**src/rtl/fc_out_serializer_if.sv**
```systemverilog
// Handshake bundle for the FC output serializer: vector capture side,
// element stream side and the sticky drop flag.
interface fc_out_serializer_if #(
  parameter int NUM_NEURONS = 10,
  parameter int DATA_WIDTH  = 16,
  parameter int ACC_WIDTH   = 32
);
  logic                        in_valid;
  logic signed [ACC_WIDTH-1:0] fc_in [NUM_NEURONS];
  logic                        in_ready;
  logic                        out_valid;
  logic                        out_ready;
  logic signed [DATA_WIDTH-1:0] out_data;
  logic                        out_last;
  logic                        overflow;

  modport master (
    output in_valid, fc_in, out_ready,
    input  in_ready, out_valid, out_data, out_last, overflow
  );

  modport slave (
    input  in_valid, fc_in, out_ready,
    output in_ready, out_valid, out_data, out_last, overflow
  );
endinterface

```
**src/rtl/fc_out_serializer.sv**
```systemverilog
// Captures a vector of layer accumulators and streams it out one requantized
// element per transfer (shift, optional ReLU, saturate).
//
// state | meaning
// IDLE  | no vector buffered, ready to capture
// SEND  | streaming buffered element idx to the output
module fc_out_serializer #(
  parameter int NUM_NEURONS = 10,
  parameter int DATA_WIDTH  = 16,
  parameter int ACC_WIDTH   = 32,
  parameter int FRAC_BITS   = 8,
  parameter int RELU_EN     = 1
) (
  input logic clk,
  input logic rst_n,
  fc_out_serializer_if.slave bus
);
  localparam int IDX_W = (NUM_NEURONS > 1) ? $clog2(NUM_NEURONS) : 1;
  localparam logic [IDX_W-1:0] LAST_IDX = IDX_W'(NUM_NEURONS - 1);

  localparam logic [0:0] ST_IDLE = 1'b0;
  localparam logic [0:0] ST_SEND = 1'b1;

  localparam logic signed [ACC_WIDTH-1:0] SAT_MAX =
    {{(ACC_WIDTH-DATA_WIDTH+1){1'b0}}, {(DATA_WIDTH-1){1'b1}}};
  localparam logic signed [ACC_WIDTH-1:0] SAT_MIN =
    {{(ACC_WIDTH-DATA_WIDTH+1){1'b1}}, {(DATA_WIDTH-1){1'b0}}};

  logic [0:0]                  state;
  logic [IDX_W-1:0]            idx;
  logic                        overflow_q;
  logic signed [ACC_WIDTH-1:0] cap_buf [NUM_NEURONS];

  logic sending;
  logic at_last;
  logic xfer;
  logic capture;
  logic drop;

  logic signed [ACC_WIDTH-1:0] shifted;
  logic signed [ACC_WIDTH-1:0] relu_val;
  logic signed [ACC_WIDTH-1:0] sat_val;

  assign sending = (state == ST_SEND);
  assign at_last = (idx == LAST_IDX);
  assign xfer    = sending & bus.out_ready;

  // Ready during the final transfer lets a new vector follow with no bubble.
  assign bus.in_ready = ~sending | (bus.out_ready & at_last);
  assign capture      = bus.in_valid & bus.in_ready;
  assign drop         = bus.in_valid & ~bus.in_ready;

  always_comb begin
    shifted  = cap_buf[idx] >>> FRAC_BITS;
    relu_val = shifted;
    if ((RELU_EN != 0) && (shifted < 0)) relu_val = '0;
    sat_val = relu_val;
    if (relu_val > SAT_MAX)      sat_val = SAT_MAX;
    else if (relu_val < SAT_MIN) sat_val = SAT_MIN;
  end

  assign bus.out_valid = sending;
  assign bus.out_data  = sending ? DATA_WIDTH'(sat_val) : '0;
  assign bus.out_last  = sending & at_last;
  assign bus.overflow  = overflow_q;

  always_ff @(posedge clk) begin
    if (!rst_n) begin
      state      <= ST_IDLE;
      idx        <= '0;
      overflow_q <= 1'b0;
    end else begin
      if (drop) overflow_q <= 1'b1;
      if (capture) begin
        state <= ST_SEND;
        idx   <= '0;
      end else if (xfer) begin
        if (at_last) state <= ST_IDLE;
        else         idx   <= idx + IDX_W'(1);
      end
    end
  end

  // Data path only; the FSM decides whether the contents are meaningful.
  always_ff @(posedge clk) begin
    if (capture) cap_buf <= bus.fc_in;
  end
endmodule
```
**src/flat_wrapper.sv**
```systemverilog
// flat-port wrapper written by rule: the top's interface ports become plain ports
module fc_out_serializer_flat 
#(
  parameter int NUM_NEURONS = 10,
  parameter int DATA_WIDTH  = 16,
  parameter int ACC_WIDTH   = 32,
  parameter int FRAC_BITS   = 8,
  parameter int RELU_EN     = 1
)
  (clk, rst_n, bus_in_valid, bus_fc_in, bus_out_ready, bus_in_ready, bus_out_valid, bus_out_data, bus_out_last, bus_overflow);
  fc_out_serializer_if #(.NUM_NEURONS(NUM_NEURONS), .DATA_WIDTH(DATA_WIDTH), .ACC_WIDTH(ACC_WIDTH)) bus_i ();
  input logic clk;
  input logic rst_n;
  input wire logic [$bits(bus_i.in_valid)-1:0] bus_in_valid;
  input wire logic [$bits(bus_i.fc_in)-1:0] bus_fc_in;
  input wire logic [$bits(bus_i.out_ready)-1:0] bus_out_ready;
  output wire logic [$bits(bus_i.in_ready)-1:0] bus_in_ready;
  output wire logic [$bits(bus_i.out_valid)-1:0] bus_out_valid;
  output wire logic [$bits(bus_i.out_data)-1:0] bus_out_data;
  output wire logic [$bits(bus_i.out_last)-1:0] bus_out_last;
  output wire logic [$bits(bus_i.overflow)-1:0] bus_overflow;
  assign bus_i.in_valid = bus_in_valid;
  assign bus_i.fc_in = {>>{bus_fc_in}};
  assign bus_i.out_ready = bus_out_ready;
  assign bus_in_ready = bus_i.in_ready;
  assign bus_out_valid = bus_i.out_valid;
  assign bus_out_data = bus_i.out_data;
  assign bus_out_last = bus_i.out_last;
  assign bus_overflow = bus_i.overflow;
  fc_out_serializer #(.NUM_NEURONS(NUM_NEURONS), .DATA_WIDTH(DATA_WIDTH), .ACC_WIDTH(ACC_WIDTH), .FRAC_BITS(FRAC_BITS), .RELU_EN(RELU_EN)) u_core (.clk(clk), .rst_n(rst_n), .bus(bus_i));
endmodule
```
**config.mk**
```make
export PLATFORM = ihp-sg13g2
export DESIGN_NAME = fc_out_serializer_flat
export DESIGN_NICKNAME = d
export VERILOG_FILES = /design/src/rtl/fc_out_serializer_if.sv /design/src/rtl/fc_out_serializer.sv /design/src/flat_wrapper.sv
export SDC_FILE = /design/constraint.sdc
export NUM_CORES = 1
export LEC_CHECK = 0
export ABC_AREA = 1
export BUFFER_PORTS_ARGS = -buffer_cell sg13g2_buf_2
export CORE_UTILIZATION = 58
export DETAILED_ROUTE_END_ITERATION = 6
export MAX_ROUTING_LAYER = Metal4
export PLACE_DENSITY = 0.88
export RECOVER_POWER = 25
export SLEW_MARGIN = 10
export SYNTH_ARGS = -nofsm -noshare
export SYNTH_HDL_FRONTEND = slang
export SYNTH_SLANG_ARGS = --single-unit
```
**constraint.sdc**
```tcl
create_clock -name clk -period 2.15 [get_ports clk]
set_clock_uncertainty 0.15 [all_clocks]
set_input_delay 0.43 -clock clk [delete_from_list [all_inputs] [get_ports clk]]
set_output_delay 0.43 -clock clk [all_outputs]
set_load 0.01 [all_outputs]
```
## After elaboration in Yosys (flattened, before gate mapping)

Cells that the tools add are included.

- Register bits: 326
- Input bits: 324
- Output and inout bits: 20
- Word-level logic and storage cells: 45

- $add $sub $neg: 1
- Order comparisons: 4
- Equal/unequal tests: 1
- Muxes and demuxes: 10
- Bitwise logic cells: 11
- Reductions and logical operators: 5

Operators with widths:

| kind | number |
|---|---|
| $bmux 32 s4 | 1 |
| $mux 32 | 3 |
| $mux 16 | 3 |
| $gt 32x16->1 const B | 1 |
| $lt 32x16->1 const B | 1 |
| $lt 24x1->1 const B | 1 |
| $and 1x1->1 | 5 |
| $ge 5x5->1 const B | 1 |
| $not 4->5 | 1 |
| $add 4x1->4 const B | 1 |
| $eq 4x4->1 const B | 1 |
| $not 1->1 | 4 |
| $reduce_and 2->1 | 2 |
| $reduce_bool 2->1 | 2 |
| $mux 1 | 3 |
| $reduce_or 2->1 | 1 |
| $or 1x1->1 | 1 |

## Depth between registers and ports, before layout

Gate-level depths: netlist of the first run.

- Depth after elaboration: 10
- Gate-level depth with buffers: 13
- Mapped depth without buffers: 10

## Worst setup path after synthesis of the first run

No wires, ideal clock.

- Path kind: register to output
- From: register u_core.idx[0]
- To: output port bus_out_data[10]
- Arrival: 1,121 ps
- Required time: 1,570 ps
- Setup slack: 449 ps
- Stages on the path, launching flop included: 9
- Buffers on the path: 3
- Cell sequence: dfrbpq_1 > buf_2 > buf_2 > a21oi_1 > a221oi_1 > a21oi_1 > a21oi_1 > buf_1 > nor2b_1

- Cells in the longest elaborated chain, start to end: 10
- Elaborated cells on any way between the ends: 11
- Classes of those cells: 3 x order compare; 7 x mux; 1 x bitwise

RTL lines:

| what | RTL line | RTL |
|---|---|---|
| start: declaration | fc_out_serializer.sv:30 | `logic [IDX_W-1:0] idx;` |
| start signal: assignment | fc_out_serializer.sv:79 | `else idx <= idx + IDX_W'(1);` |
| $not 4->5 (not written as such) (*) | fc_out_serializer.sv:54 | `shifted = cap_buf[idx] >>> FRAC_BITS;` |
| $bmux 32 s4 (*) | fc_out_serializer.sv:54 |  |
| $mux 32 (not written as such) (*) (2 in series) | fc_out_serializer.sv:54 |  |
| $lt 24x1->1 | fc_out_serializer.sv:56 | `if ((RELU_EN != 0) && (shifted < 0)) relu_val = '0;` |
| $mux 32 (*) | fc_out_serializer.sv:56 |  |
| $lt 32x16->1 | fc_out_serializer.sv:59 | `else if (relu_val < SAT_MIN) sat_val = SAT_MIN;` |
| $mux 16 | fc_out_serializer.sv:59 |  |
| $mux 16 (*) | fc_out_serializer.sv:58 | `if (relu_val > SAT_MAX) sat_val = SAT_MAX;` |
| $mux 16 (*) | fc_out_serializer.sv:63 | `assign bus.out_data = sending ? DATA_WIDTH'(sat_val) : '0;` |
| end: declaration | flat_wrapper.sv:19 | `output wire logic [$bits(bus_i.out_data)-1:0] bus_out_data;` |

Every way passes the cells marked *; elsewhere a longest branch is shown, timed or not. The select of a mux whose other input is x is not followed.

## Final worst setup path of the first run

- From: register u_core.idx[0]
- To: output port bus_out_data[13]

The elaborated chain is that of the path after synthesis.

==> results of run 1 <==
power breakdown:
group	internal [mW]	total (mW)	switching, mW
Combinational	0.728	1.22	0.488
Clock	2.47	3.78	1.31
Sequential	6.92	7.15	0.229
Total	10.1	12.1	2.03
how the worst max path moves through the flow:
stage                  startpoint  cells after the start  slack [ps]               end
finish              u_core.idx[0]                     12         -50  bus_out_data[13]
global route        u_core.idx[0]                     12        -170  bus_out_data[13]
CTS                 u_core.idx[0]                     13         -40   bus_out_data[7]
detailed placement  u_core.idx[0]                     12         -30   bus_out_data[9]
global placement    u_core.idx[0]                     12          30  bus_out_data[11]
floorplan           u_core.idx[0]                      8         450  bus_out_data[10]
repair_timing:
action | in CTS | in global routing
hold buffers | 0 | 0
setup buffers | 11 | 11
pin swaps | 24 | 18
gates resized for setup | 59 | 29
endpoints found under the setup margin | 43 | 162
flip-flops by register name (all words and copies together) (netlist names):
signal	count
u_core.bus.out_valid	1
u_core.bus.overflow	1
u_core.cap_buf	240
u_core.idx	4
per-layer routing:
metal	up-vias	global-route usage [%]
Metal1	4493	-
Metal2	3736	29.0
Metal3	230	17.5
Metal4	0	0.368
Metal5	-	-
critical path, stage by stage (launching register included):
cell      delay [ps]
dfrbpq_2         230
buf_8            110
nor2_1            60
and2_1           100
nand2_2           60
nand3_1           60
nand3_1          130
nand3_1           90
nand2_2          170
buf_8            130
nor2b_2           60
nor2b_2           50
buf_2             90
cell type report:
type,instances,area (µm²),area share [%]
Inverter,35,221,0.816
Timing Repair Buffer,392,3710,13.7
Clock buffer,41,1660,6.13
Multi-Input combinational cell,613,7690,28.3
Tie cell,247,1790,6.61
Clock inverter,1,7.26,0.0267
Sequential cell,246,12100,44.4
cells by family (layout without fill, tap and decap cells):
kind of cell,after synthesis,count (layout),synth area share [%]
other cells,2,247,0.0684
mux,233,233,19.9
compound gates,111,111,4.92
flops,246,246,56.8
simple gates,269,269,10.7
buf+inv,95,469,7.55
cell usage in the layout (no fill, tap or decap), drive strengths merged, types with 2 or more instances in the layout:
cell type  netlist  layout
and2            11      11
dfrbpq         246     246
buf             60     433
nand2b          38      38
o21ai           15      15
nor2            62      62
mux2           233     233
nor4             2       2
nand2           44      44
a22oi           17      17
nand3           49      49
inv             35      36
a21oi           78      78
tiehi            1     246
nor2b           44      44
nor3            18      18
metrics by stage:
stage                     hold WS, ps  setup slack [ps]
after CTS                         143             -38.5
after floorplan                   119               449
final                             141             -51.3
after detailed placement          135             -34.2
after global routing              153              -172
after global placement            129              34.2
==> run summary, run 1 <==
Worst EP required - 1570 ps
CORE AREA - 36000 µm²
Yosys top cell area share - 56.8%
Final setup violation count - 18
Share of layout cells above drive strength 1 - 25.1%
Antenna violations before repair - 0
Hold Path Class - reg2reg
Clock tree buffer depth - 3
H-Tree Depth - 3
Status - finished with violations
Tap Cells - 0
Critical path arrival - 1620 ps
Root Driver - buf_8
Sequential element share of the synthesized area - 56.8%
Gr usage total - 15.8%
Most common cell in the netlist - dfrbpq_1
Max Slew Vio Count - 0
Die ar. - 51200 µm²
Wire length on Metal3 - 19200 µm
Vias per cell - 5.37
Final WL - 45000 µm
P_leak - 775 nW
GRT Residual Overflow - 0
RSZ-0062 raised after global routing - yes
Area Overhead vs Synth - 28.0%
Initial drt markers - 462
Rel. slew slack - 90.8%
DR top layer - Metal4
RR Endpoint - u_core.cap_buf[306]
Die H - 226 µm
CP endpoint kind - output pin
FF+latch count, synth - 246
Syn avg cell area - 22.2 µm²
Metal4 wire len - 1830 µm
Die X-Extent - 226 µm
Dpl cells - 1511
Cells after Synth - 956
Top_reg_cell synth - dfrbpq_1
Dominant cell type by area after synthesis - dfrbpq_1
Cell depth of the worst flop-to-flop path - 13
Vias in the first global route - 9054
R2r setup slk - -10 ps
Failing checks - setup timing
CP Class - reg2out
Hold-critical path depth - 2
Site Rows - 50
Fill cells - 1464
Port Buffers - 262
VDD IR-drop max - 0.0117 V
Max-fanout violation count - 0
Syn Std Cell Area - 21200 µm²
CTS tree - done
Crit path setup slack, layout - -51.3 ps
Final period util - 102%
Via Count - 8459
Max-cap violations - 0
Min-delay src - u_core.cap_buf[216]
Post-DP Area - 24900 µm²
Yosys Warn Count - 1
GPL Wtd Cong - 0.704
Setup TNS - -524 ps
Clk pin slew, worst setup/hold paths - 20 ps
RR Startpoint - u_core.idx[1]
# IOs - 344
First-pass GRT wire length - 66100 µm
Post-Layout Cell Count - 1575
Initial core utilization - 58.9%
WL Metal2 - 23900 µm
Post-layout min period - 2200 ps
Fin area - 27100 µm²
Number of iterations in the first detailed-routing pass - 5
Power Density - 447 nW/µm²
Post-route antenna net violation count - 0
Clk Latency, worst-skew pair - 290 ps
Pin count of the biggest net entering global routing - 9
CTS buffer count - 40
Final nets - 1899
Distinct cells, synth - 29
HPWL Detailed - 36500 µm
Clock Sink Count - 246
Fmax - 0.454 GHz
Synth top area cells - dfrbpq_1 57%, mux2_1 20%, buf_16 4.7%
PnR Total Power - 12.1 mW
Routed WL per cell - 28.6 µm
Slew @ Worst Pin - 231 ps
Worst Hold Endpoint - u_core.cap_buf[216]
CP Max Fanout - 8
List of most frequent post-synthesis cells - 246 x dfrbpq_1, 233 x mux2_1, 78 x a21oi_1
# DRC - 0
Antenna diodes - 0
Final Hold Fails - 0
Post-layout util - 75.4%
Startpoint Class - flop
Power figures use the tool's default switching activity.
==> run 2, diff against run 1 <==
Settings changed: CELL_PAD_IN_SITES_DETAIL_PLACEMENT set to 1, CELL_PAD_IN_SITES_GLOBAL_PLACEMENT set to 1, CORE_UTILIZATION 58 to 47, PLACE_DENSITY 0.88 to not set, PLACE_DENSITY_LB_ADDON set to 0.1.
==> run summary, run 2 (synthesized netlist as in run 1, its figures left out) <==
Status - finished with violations
Failing checks - setup timing
Antenna diodes - 0
GRT Residual Overflow - 0
Critical path arrival - 1580 ps
Gr usage total - 13.8%
Rel. slew slack - 88.8%
HPWL Detailed - 38600 µm
Final setup violation count - 1
Worst-path cell chain - buf_8, buf_4, buf_2, o21ai_1, a21oi_1, nor2b_1, a21oi_2, a22oi_1, nor2b_2, nor2b_1, buf_2
Root Driver - buf_8
Most common cell after layout, fill and taps aside - buf_2
Pin count of the biggest net entering global routing - 9
Vias per cell - 5.18
Routed WL per cell - 30.0 µm
Share of layout cells above drive strength 1 - 24.7%
Via Count - 8117
GPL Wtd Cong - 0.680
Max-cap violations - 0
# DRC - 0
Final period util - 100%
Crit path setup slack, layout - -5.85 ps
Worst stage delay on the critical path - 250 ps
Post-route antenna net violation count - 0
CP max-delay cell - dfrbpq_2
First-pass GRT wire length - 69000 µm
Number of iterations in the first detailed-routing pass - 4
Antenna violations before repair - 0
VDD IR-drop max - 0.0115 V
Max reg flops - 240
Site Rows - 55
Clk pin slew, worst setup/hold paths - 30 ps
Max Slew Vio Count - 0
Top Registers - u_core.cap_buf: 240 flops, u_core.idx: 4 flops
Slew @ Worst Pin - 281 ps
Die X-Extent - 247 µm
Post-layout util - 61.5%
Pre-CTS WS - 107 ps
Final nets - 1891
Die ar. - 61200 µm²
CORE AREA - 44000 µm²
Max-fanout violation count - 0
Most frequent cells in the layout - 276 x buf_2, 246 x tiehi, 244 x dfrbpq_1
WHS - 141 ps
Startpoint Class - flop
Clock Sink Count - 246
Hold Path Class - reg2reg
Final WL - 47000 µm
Clock tree buffer depth - 3
# IOs - 344
Final Hold Fails - 0
CTS tree - done
P_leak - 1110 nW
Hold buffers post-CTS - 0
Largest Register - u_core.cap_buf
RSZ-0062 raised after global routing - yes
Clk Latency, worst-skew pair - 290 ps
CTS buffer count - 40
Initial drt markers - 286
CP Max Fanout - 8
Setup TNS - -5.85 ps
Tap Cells - 0
Vias in the first global route - 9272
Die H - 247 µm
CP endpoint kind - output pin
Worst EP required - 1570 ps
H-Tree Depth - 3
Area Overhead vs Synth - 27.6%
Initial core utilization - 48.2%
CP Class - reg2out
Fmax - 0.464 GHz
Post-layout min period - 2160 ps
Port Buffers - 262
Power Density - 449 nW/µm²
run 2: worst paths after layout:
kind	slack (ps)	from	endpoint	depth (start not counted)
min	140	u_core.cap_buf[279]	u_core.cap_buf[279]	2
max reg2reg	40	u_core.idx[1]	u_core.cap_buf[201]	13
min reg2reg	140	u_core.cap_buf[279]	u_core.cap_buf[279]	2
max	-6	u_core.idx[0]	bus_out_data[11]	11
run 2: area by class of cell:
class | count | area (µm²)
fill | 2726 | 16900
sequential | 246 | 12100
multi-input combinational | 613 | 7660
timing repair buffer | 384 | 3650
tie | 247 | 1790
clock buffer | 41 | 1660
inverter | 35 | 229
clock inverter | 1 | 7.26
run 2: worst max-delay path, delay by kind of cell, from the launching register on:
| kind | cells | cell delay [ps] |
|---|---|---|
| AOI/OAI and AO/OA | 4 | 350 |
| buffers and inverters | 4 | 460 |
| DFF | 1 | 250 |
| and+or+nand+nor | 3 | 220 |
run 2: power breakdown:
| group | internal [mW] | total, mW | switching (mW) |
|---|---|---|---|
| Combinational | 0.724 | 1.20 | 0.473 |
| Clock | 2.47 | 3.81 | 1.34 |
| Sequential | 6.92 | 7.14 | 0.224 |
run 2: metal layers:
layer   wire length, µm  part of all wire (%)  track usage, %  up-vias
Metal4              490                   1.0          0.0781        0
Metal2            24900                    53            24.1     3587
Metal1                -                     -               -     4461
Metal3            21600                    46            16.5       69
Metal5                0                     0               -        -
run 2: per-stage QoR:
step | area, µm² | total power [mW] | instances
5_1_grt | 27100 | 12.5 | 1567
6_report | 27100 | 12.1 | 1567
2_1_floorplan | 23000 | 8.01 | 1201
3_3_place_gp | 24900 | 8.30 | 1512
3_5_place_dp | 24900 | 8.35 | 1513
4_1_cts | 26900 | 12.2 | 1561
run 2: timing repair:
action                     in CTS  in global routing
setup endpoints to repair      15                 35
pin swaps                      14                  6
gates resized for setup        59                 24
setup buffers                   6                  6
